**src/rtl/dmem_responder.sv**
```systemverilog
// Data-memory responder: accepts one load/store per handshake, forwards it to a
// request/response backing bus and returns aligned read data, with a stuck-bus timeout.
module dmem_responder #(
  parameter int ADDR_W  = 64,
  parameter int TIMEOUT = 255
) (
  input  logic              clk,
  input  logic              rst,
  input  logic              req_valid,
  output logic              req_ready,
  input  logic              req_wen,
  input  logic [ADDR_W-1:0] req_addr,
  input  logic [1:0]        req_size,
  input  logic [7:0]        req_wmask,
  input  logic [63:0]       req_wdata,
  output logic              rsp_valid,
  output logic [63:0]       rsp_rdata,
  output logic              rsp_err,
  output logic [2:0]        cache_state,
  output logic              mem_req_valid,
  input  logic              mem_req_ready,
  output logic              mem_req_wen,
  output logic [ADDR_W-1:0] mem_req_addr,
  output logic [63:0]       mem_req_wdata,
  output logic [7:0]        mem_req_wmask,
  input  logic              mem_rsp_valid,
  input  logic [63:0]       mem_rsp_rdata
);

  typedef enum logic [2:0] {
    S_IDLE = 3'd0,
    S_REQ  = 3'd1,
    S_WAIT = 3'd2,
    S_RESP = 3'd3
  } state_t;

  localparam int CNT_W = (TIMEOUT > 0) ? $clog2(TIMEOUT + 1) : 1;

  state_t           state;
  logic [CNT_W-1:0] count;
  logic [63:0]      repl_data;
  logic             timed_out;
  logic             unused_addr_bits;

  // Backing bus is doubleword-granular; the byte offset is carried by the mask.
  assign unused_addr_bits = ^req_addr[2:0];

  // NOTE: every always_comb output gets a default first so no path infers a latch.
  always_comb begin
    repl_data = req_wdata;
    case (req_size)
      2'b00:   repl_data = {8{req_wdata[7:0]}};
      2'b01:   repl_data = {4{req_wdata[15:0]}};
      2'b10:   repl_data = {2{req_wdata[31:0]}};
      default: repl_data = req_wdata;
    endcase
  end

  // A response arriving in the same cycle as the limit takes priority below.
  assign timed_out   = (TIMEOUT != 0) && (count == CNT_W'(TIMEOUT));
  assign cache_state = state;

  // NOTE: sequential state uses non-blocking assignments so every register
  // samples pre-edge values regardless of statement order.
  // NOTE: every register, data paths included, is cleared by reset because the
  // reset values are architecturally visible on the ports.
  always_ff @(posedge clk or negedge rst) begin
    if (!rst) begin
      state         <= S_IDLE;
      count         <= '0;
      req_ready     <= 1'b1;
      rsp_valid     <= 1'b0;
      rsp_rdata     <= '0;
      rsp_err       <= 1'b0;
      mem_req_valid <= 1'b0;
      mem_req_wen   <= 1'b0;
      mem_req_addr  <= '0;
      mem_req_wdata <= '0;
      mem_req_wmask <= '0;
    end else begin
      case (state)
        S_IDLE: begin
          if (req_valid) begin
            mem_req_wen   <= req_wen;
            mem_req_addr  <= {req_addr[ADDR_W-1:3], 3'b000};
            mem_req_wdata <= repl_data;
            mem_req_wmask <= req_wen ? req_wmask : 8'h00;
            mem_req_valid <= 1'b1;
            req_ready     <= 1'b0;
            state         <= S_REQ;
          end
        end
        S_REQ: begin
          if (mem_req_ready) begin
            mem_req_valid <= 1'b0;
            count         <= '0;
            state         <= S_WAIT;
          end
        end
        S_WAIT: begin
          if (mem_rsp_valid) begin
            rsp_rdata <= mem_req_wen ? 64'h0 : mem_rsp_rdata;
            rsp_err   <= 1'b0;
            rsp_valid <= 1'b1;
            state     <= S_RESP;
          end else if (timed_out) begin
            rsp_rdata <= 64'h0;
            rsp_err   <= 1'b1;
            rsp_valid <= 1'b1;
            state     <= S_RESP;
          end else begin
            count <= count + CNT_W'(1);
          end
        end
        S_RESP: begin
          rsp_valid <= 1'b0;
          rsp_err   <= 1'b0;
          req_ready <= 1'b1;
          state     <= S_IDLE;
        end
        default: state <= S_IDLE;
      endcase
    end
  end

endmodule

```
**config.mk**
```make
export PLATFORM = ihp-sg13g2
export DESIGN_NAME = dmem_responder
export DESIGN_NICKNAME = d
export VERILOG_FILES = /design/src/rtl/dmem_responder.sv
export SDC_FILE = /design/constraint.sdc
export NUM_CORES = 1
export LEC_CHECK = 0
export ABC_AREA = 1
export BUFFER_PORTS_ARGS = -buffer_cell sg13g2_buf_1
export CORE_AREA = 20 20 251 276
export DETAILED_ROUTE_END_ITERATION = 16
export DIE_AREA = 0 0 271 296
export MAX_ROUTING_LAYER = Metal4
export REMOVE_ABC_BUFFERS = 1
export SLEW_MARGIN = 5
export SYNTH_ARGS = -nofsm -noshare
export SYNTH_HDL_FRONTEND = slang
export SYNTH_SLANG_ARGS = --single-unit
```
**constraint.sdc**
```tcl
create_clock -name clk -period 3.1 [get_ports clk]
set_input_delay 0.62 -clock clk [delete_from_list [all_inputs] [get_ports clk]]
set_output_delay 0.62 -clock clk [all_outputs]
set_load 0.01 [all_outputs]
```
==> out/qor.yml, run 1 <==
max_cap_violations: 0
boundaryPins: 416
tightest_slew_ns: 0.462
fin_util_pct: 37.4
synth_xor_area_share_pct: 0.168
grt-ovfl-total: 0
critPathKind: "in2reg"
synthFlopType: "dfrbpq_1"
rsz0062_at_grt: "no"
grt_use_total_pct: 9.92
cts_setup_buffers: 0
finalSetupViolCount: 0
ctsLongestPathBuffers: 3
seq_area_um2: 10400
ys_warn_count: 1
fmax_mhz: 569
synthDistinctLibCells: 26
synth-simple-area-share_pct: 17.7
synth_comb_area_leader: "simple AND/OR/NAND/NOR gates"
ir_drop_uv: 4860
wirelength_um: 45500
clock_skew_ns: 0.0120
globalplace.congestion: 0.724
power.leakage_uw: 2.41
clk_latency_ns: 0.31
crit_fanout: 8
vias_per_cell: 5.75
yosysSeqAreaShare_pct: 60.0
core_area_um2: 58400
final_critical_path_setup_slack_ns: 1.34
ff2ff_path_depth: 9
holdPathStages: 2
row_count: 67
area_growth_pct: 26.1
multi_input_area_um2: 5670
start_util_pct: 29.7
first_pass_iters: 4
drc_errors: 0
power.density_nw_per_um2: 488
cts_num_sinks: 212
final_layout_size_suffix_gt1_share_pct: 9.90
synthMuxAreaShare_pct: 7.34
ant_nets: 0
cts_resized: 0
layout_commonest_cell: "buf_1"
grt_pass1_vias: 8637
place_ws_ns: 0.988
grt_pass1_wl_um: 66400
post-route-min-period_ns: 1.76
setup_tns_ns: 0
status: "finished clean"
avgSynthCellArea_um2: 19.2
die_h_um: 296
num-nets-final: 1612
stdcell_area_um2: 21800
wl_metal4_um: 702
drv_fanout: 0
synth_compound_area_share_pct: 7.54
die_w_um: 271
clkTransAtPathRegs_ns: 0.03
wl_metal3_um: 20500
drt-wirelength-per-cell_um: 32.4
nWellTaps: 0
layout_worst_path_cycle_share_pct: 56.7
max_slew_margin_pct: 81.6
port_buffers: 408
dp_hpwl_um: 37800
ctsRootBufferMaster: "buf_8"
h-tree-depth: 2
cts_tree: "built"
hold_viol: 0
grt_max_degree: 9
synth_seq_cells: 212
n_antenna_cell: 0
cp.required_ns: 3.28
postPlaceCellArea_um2: 20400
fillers: 3645
cp.arrival_ns: 1.94
postSynthCellCount: 903
drt_iter0_markers: 293
slew_viol_final: 0
crit_path_end_kind: "flip-flop"
synth_area_um2: 17300
ctsHoldBuffers: 0
cts_buffers: 32
dp_cells: 1370
instances_no_fill: 1404
crit_path_start_kind: "input pin"
via_count: 8067
final_cell_mix: "buf_1 (528), dfrbpq_1 (212), nand2_1 (102)"
antenna_found_initial: 0
die-area_um2: 80200
holdCritPathClass: "reg2reg"
drt-metal2-wl_um: 24300
[final timing paths]
check                      slack, ns     startpoint               end
min reg2reg                     0.28  rsp_rdata[39]     rsp_rdata[39]
max in group asynchronous       1.60            rst     rsp_rdata[54]
min                             0.28  rsp_rdata[39]     rsp_rdata[39]
max reg2reg                     1.35       count[0]      rsp_rdata[3]
max                             1.34      req_valid  mem_req_addr[55]
min in group asynchronous       0.87            rst  mem_req_addr[42]
[kinds of logic after synthesis]
family / count (synthesis)
other: 1
AO/OA/AOI/OAI: 131
buffers and inverters: 157
AND/OR/NAND/NOR: 330
XOR/XNOR: 2
flip-flops: 212
multiplexers: 70
[synth_stat cells, types with 2 or more instances]
cell,number,area (um^2)
buf_1,50,363
nor3_1,11,99.8
a21o_1,9,114
a21oi_1,47,426
inv_1,90,490
nor2_1,27,196
nand3_1,13,118
buf_16,6,272
buf_4,2,29.0
nand4_1,65,708
inv_2,2,14.5
nand2_2,101,1100
o21ai_1,28,254
a22oi_1,47,510
nand2_1,102,740
nor2b_1,8,72.6
dfrbpq_1,212,10400
mux2_1,70,1270
buf_2,6,54.4
[stage by stage]
stage	hold slack (ns)	total power, uW
after floorplan	0.287	7420
after global placement	0.274	8420
after detailed placement	0.278	8480
after CTS	0.286	10700
after global routing	0.294	11100
final	0.282	10700
[flip-flops by register name, indices dropped and copies added, names as in the netlist]
register	cells
mem_req_wmask	8
cache_state	2
mem_req_wdata	64
mem_req_valid	1
rsp_valid	1
rsp_err	1
mem_req_wen	1
mem_req_addr	61
count	8
req_ready	1
rsp_rdata	64
[per-layer routing]
layer   global-route usage, %  share of wire, %
Metal2                   18.0                53
Metal3                   11.4                45
Metal4                 0.0212               1.5
Metal5                      -                 0
[final cells by class]
type | instances | area share, %
sequential | 212 | 47.6
tie | 4 | 0.133
timing repair buffer | 529 | 17.6
clock inverter | 1 | 0.0499
clock buffer | 33 | 6.36
inverter | 92 | 2.31
multi-input combinational | 533 | 26.0
[critical path, cell delays in order]
cell     delay [ns]
buf_1          0.06
nand2_1        0.15
buf_1          0.23
buf_1          0.23
buf_1          0.20
buf_1          0.24
mux2_1         0.21
[report_power, final]
| group | switching (uW) | internal [uW] | total (uW) |
|---|---|---|---|
| Sequential | 426 | 5340 | 5770 |
| Combinational | 1520 | 1130 | 2650 |
| Clock | 806 | 1430 | 2230 |
| Total | 2760 | 7890 | 10700 |
Note: power is estimated with default switching activity, not from simulation.
==> run 2, diff against run 1 <==
==> constraint.sdc (replaced) <==
create_clock -name clk -period 1.7 [get_ports clk]
set_input_delay 0.34 -clock clk [delete_from_list [all_inputs] [get_ports clk]]
set_output_delay 0.34 -clock clk [all_outputs]
set_load 0.01 [all_outputs]
==> out/qor.yml, run 2 (synthesized netlist as in run 1, its figures left out) <==
status: "finished clean"
layout_commonest_cell: "buf_1"
cp.required_ns: 1.89
cts_resized: 0
nWellTaps: 0
clk_latency_ns: 0.31
power.total_uw: 19600
grt_pass1_wl_um: 67700
setup_tns_ns: 0
clock_skew_ns: 0.0106
grt_max_degree: 9
power.leakage_uw: 2.40
n_antenna_cell: 0
die-area_um2: 80200
power.density_nw_per_um2: 881
antenna_found_initial: 0
holdCritPathClass: "in2reg"
tightest_slew_ns: 0.379
max_slew_margin_pct: 84.9
clkTransAtPathRegs_ns: 0.03
power.share.switching_pct: 25.8
grt_use_total_pct: 10.2
die_h_um: 296
crit_path_start_kind: "flip-flop"
row_count: 67
comb_power_share_pct: 25.6
h-tree-depth: 2
cp_slowest_cell: "dfrbpq_1"
final_layout_size_suffix_gt1_share_pct: 11.7
pwr-share-seq_pct: 53.7
drv_fanout: 0
stdcell_area_um2: 22200
cp.arrival_ns: 1.65
dp_cells: 1396
critPathMaxStageDelay_ns: 0.21
finalSetupViolCount: 0
reg_top3: "mem_req_wdata x64, rsp_rdata x64, mem_req_addr x61"
ctsHoldBuffers: 0
die_w_um: 271
num-nets-final: 1638
crit_path_frequent_cell: "nand2_2"
fmax_mhz: 684
vias_per_cell: 5.74
layout_worst_path_cycle_share_pct: 86.0
slew_viol_final: 0
first_pass_iters: 6
final_cell_mix: "buf_1 (525), dfrbpq_1 (212), nand2_1 (102)"
start_util_pct: 29.7
core_area_um2: 58400
area_growth_pct: 28.3
globalplace.congestion: 0.721
rsz0062_at_grt: "no"
ff2ff_path_depth: 9
cts_num_sinks: 212
cts_setup_buffers: 0
crit_chain: "nand3_1, nor3_2, nand4_1, inv_2, o21ai_1, buf_2, buf_1, nand2_2, nand2_2"
fin_util_pct: 38.1
postPlaceCellArea_um2: 20800
port_buffers: 408
power.internal_uw: 14500
ant_nets: 0
boundaryPins: 416
ir_drop_uv: 11100
holdPathStages: 3
p_clk_share_pct: 20.7
via_count: 8212
cts_tree: "built"
drt-wirelength-per-cell_um: 32.2
ctsLongestPathBuffers: 3
max_cap_violations: 0
hold_viol: 0
dp_hpwl_um: 38600
drc_errors: 0
grt_pass1_vias: 8834
drt_iter0_markers: 308
critPathKind: "reg2reg"
crit_path_end_kind: "flip-flop"
crit_fanout: 8
grt-ovfl-total: 0
ctsRootBufferMaster: "buf_8"
switching_power_uw: 5050
post-route-min-period_ns: 1.46
instances_no_fill: 1430
wirelength_um: 46100
cts_buffers: 32
run 2: cell count changes in the layout (fill, tap and decap cells not counted), sizes merged:
cell | previous run | this run
buf | 562 | 588
run 2: area by class of cell:
type                            instances  area [um^2]
Clock inverter                          1         10.9
Clock buffer                           33         1390
Sequential cell                       212        10400
Tie cell                                4         29.0
Inverter                               92          504
Multi-Input combinational cell        533         5670
Fill cell                            3621        36100
Timing Repair Buffer                  555         4220
run 2: final timing paths:
path,startpoint,to,slack [ns]
min,req_wdata[39],mem_req_wdata[39],0.21
min in group asynchronous,rst,mem_req_wdata[21],0.36
max in group asynchronous,rst,mem_req_addr[55],0.83
max,count[0],rsp_rdata[37],0.24
min reg2reg,rsp_rdata[58],rsp_rdata[58],0.28
max reg2reg,count[0],rsp_rdata[37],0.24
run 2: worst max-delay path, delay by kind of cell, from the launching register on:
kind | cells | cell delay, ns
simple gates | 5 | 0.57
buf+inv | 3 | 0.39
flops | 1 | 0.21
compound gates | 1 | 0.18
run 2: per-stage QoR:
step	worst slack [ns]	hold slack, ns
after floorplan	-2.66	0.287
after global placement	0.192	0.275
after detailed placement	0.155	0.277
after CTS	0.181	0.184
after global routing	0.0501	0.173
final	0.238	0.207
run 2: metal layers:
layer	vias up	GRT usage [%]	routed length, um
Metal1	4259	-	-
Metal2	3838	18.2	24300
Metal3	115	11.8	20800
Metal4	0	0.133	966
Metal5	-	-	0
run 2: power groups by stage:
stage | combinational [uW] | clock (uW) | sequential [uW]
2_1_floorplan | 2640 | 0 | 10900
3_3_place_gp | 4980 | 0 | 10500
3_5_place_dp | 5080 | 0 | 10600
4_1_cts | 5090 | 4100 | 10500
5_1_grt | 5520 | 4270 | 10700
6_report | 5010 | 4050 | 10500
==> run 3, diff against run 2 <==
==> constraint.sdc (replaced) <==
create_clock -name clk -period 1.7 [get_ports clk]
set_input_delay 0.17 -clock clk [delete_from_list [all_inputs] [get_ports clk]]
set_output_delay 0.17 -clock clk [all_outputs]
set_load 0.01 [all_outputs]
==> out/qor.yml, run 3 (synthesized netlist as in run 1, its figures left out) <==
die_w_um: 271
max_slew_margin_pct: 83.5
via_count: 8174
clk_latency_ns: 0.31
die-area_um2: 80200
port_buffers: 408
critPathMaxStageDelay_ns: 0.21
drt_iter0_markers: 334
fillers: 3641
first_pass_iters: 4
ff2ff_path_depth: 9
critPathKind: "reg2reg"
ctsLongestPathBuffers: 3
slew_viol_final: 0
drt-wirelength-per-cell_um: 32.3
finalSetupViolCount: 0
cts_setup_buffers: 0
reg2reg_to: "rsp_rdata[8]"
multi_input_area_um2: 5670
reg_top3: "mem_req_wdata x64, rsp_rdata x64, mem_req_addr x61"
holdCritPathClass: "in2reg"
crit_chain: "nand3_1, nor3_2, nand4_1, inv_2, o21ai_1, buf_8, buf_2, nand2_1, nand2_1"
drc_errors: 0
layout_commonest_cell: "buf_1"
cts_resized: 0
holdPathStages: 3
core_area_um2: 58400
hold_viol: 0
final_cell_mix: "buf_1 (519), dfrbpq_1 (212), nand2_1 (102)"
clkTransAtPathRegs_ns: 0.03
dp_hpwl_um: 38200
ctsRootBufferMaster: "buf_8"
final_layout_size_suffix_gt1_share_pct: 11.9
row_count: 67
drv_fanout: 0
layout_worst_path_cycle_share_pct: 84.8
rsz0062_at_grt: "no"
status: "finished clean"
grt_pass1_wl_um: 67500
boundaryPins: 416
power.total_uw: 19600
post-route-min-period_ns: 1.44
cts_num_sinks: 212
r2r_start: "count[0]"
crit_family: "simple AND/OR/NAND/NOR gates"
crit_path_start_kind: "flip-flop"
ctsHoldBuffers: 0
area_growth_pct: 28.0
max_cap_violations: 0
crit_fanout: 8
cp_slowest_cell: "dfrbpq_1"
die_h_um: 296
min_to: "rsp_rdata[0]"
grt_max_degree: 9
crit_path_end_kind: "flip-flop"
power.density_nw_per_um2: 883
cp.required_ns: 1.88
ant_nets: 0
num-nets-final: 1634
grt_use_total_pct: 10.0
h-tree-depth: 2
fmax_mhz: 694
grt-ovfl-total: 0
grt_pass1_vias: 8835
start_util_pct: 29.7
fin_util_pct: 38.0
seq_area_um2: 10400
globalplace.congestion: 0.725
nWellTaps: 0
power.leakage_uw: 2.40
ir_drop_uv: 9300
hold_start: "mem_rsp_rdata[0]"
vias_per_cell: 5.73
rrSetupSlack_ns: 0.26
n_antenna_cell: 0
antenna_found_initial: 0
crit_path_frequent_cell: "nand2_1"
cts_tree: "built"
crit_buf_inv: 3
tightest_slew_ns: 0.415
clock_skew_ns: 0.0151
wirelength_um: 46100
cts_buffers: 32
cp.arrival_ns: 1.63
[run 3: how the worst max path moves through the flow]
stage / startpoint / to / slack [ns] / depth (start not counted)
2_1_floorplan: cache_state[0] / mem_req_wmask[0] / -2.66 / 5
3_3_place_gp: count[0] / rsp_rdata[3] / 0.26 / 9
3_5_place_dp: count[0] / rsp_rdata[8] / 0.23 / 9
4_1_cts: count[0] / rsp_rdata[8] / 0.22 / 9
5_1_grt: count[0] / rsp_rdata[0] / 0.05 / 9
6_report: count[0] / rsp_rdata[8] / 0.26 / 9
[run 3: per-stage QoR]
stage | instances | setup TNS (ns) | setup slack, ns | hold WS [ns] | instance area [um^2]
after detailed placement | 1392 | 0 | 0.231 | 0.277 | 20800
after floorplan | 841 | -426.15 | -2.66 | 0.267 | 16600
after global routing | 1426 | 0 | 0.0504 | 0.00465 | 22200
after global placement | 1392 | 0 | 0.258 | 0.275 | 20800
final | 1426 | 0 | 0.258 | 0.0370 | 22200
after CTS | 1426 | 0 | 0.216 | 0.00855 | 22200
[run 3: layout make-up]
cell class,count,share of cell area [%]
sequential,212,46.9
multi-input combinational,533,25.6
timing repair buffer,551,18.8
clock buffer,33,6.26
inverter,92,2.28
tie,4,0.131
clock inverter,1,0.0491
[run 3: report_power, final]
part	switching [uW]	internal, uW
combinational	2820	2170
clock	1460	2600
sequential	776	9740
total	5060	14500
[run 3: worst reg2reg max path, stage by stage (launching register included)]
cell	delay [ns]
dfrbpq_1	0.21
nand3_1	0.16
nor3_2	0.12
nand4_1	0.20
inv_2	0.06
o21ai_1	0.21
buf_8	0.16
buf_2	0.11
nand2_1	0.04
nand2_1	0.04
[run 3: layer usage]
| metal | global-route usage, % | vias up | wire, um |
|---|---|---|---|
| Metal1 | - | 4242 | - |
| Metal2 | 18.1 | 3802 | 24400 |
| Metal3 | 11.6 | 130 | 20700 |
| Metal4 | 0.106 | 0 | 914 |
| Metal5 | - | - | 0 |
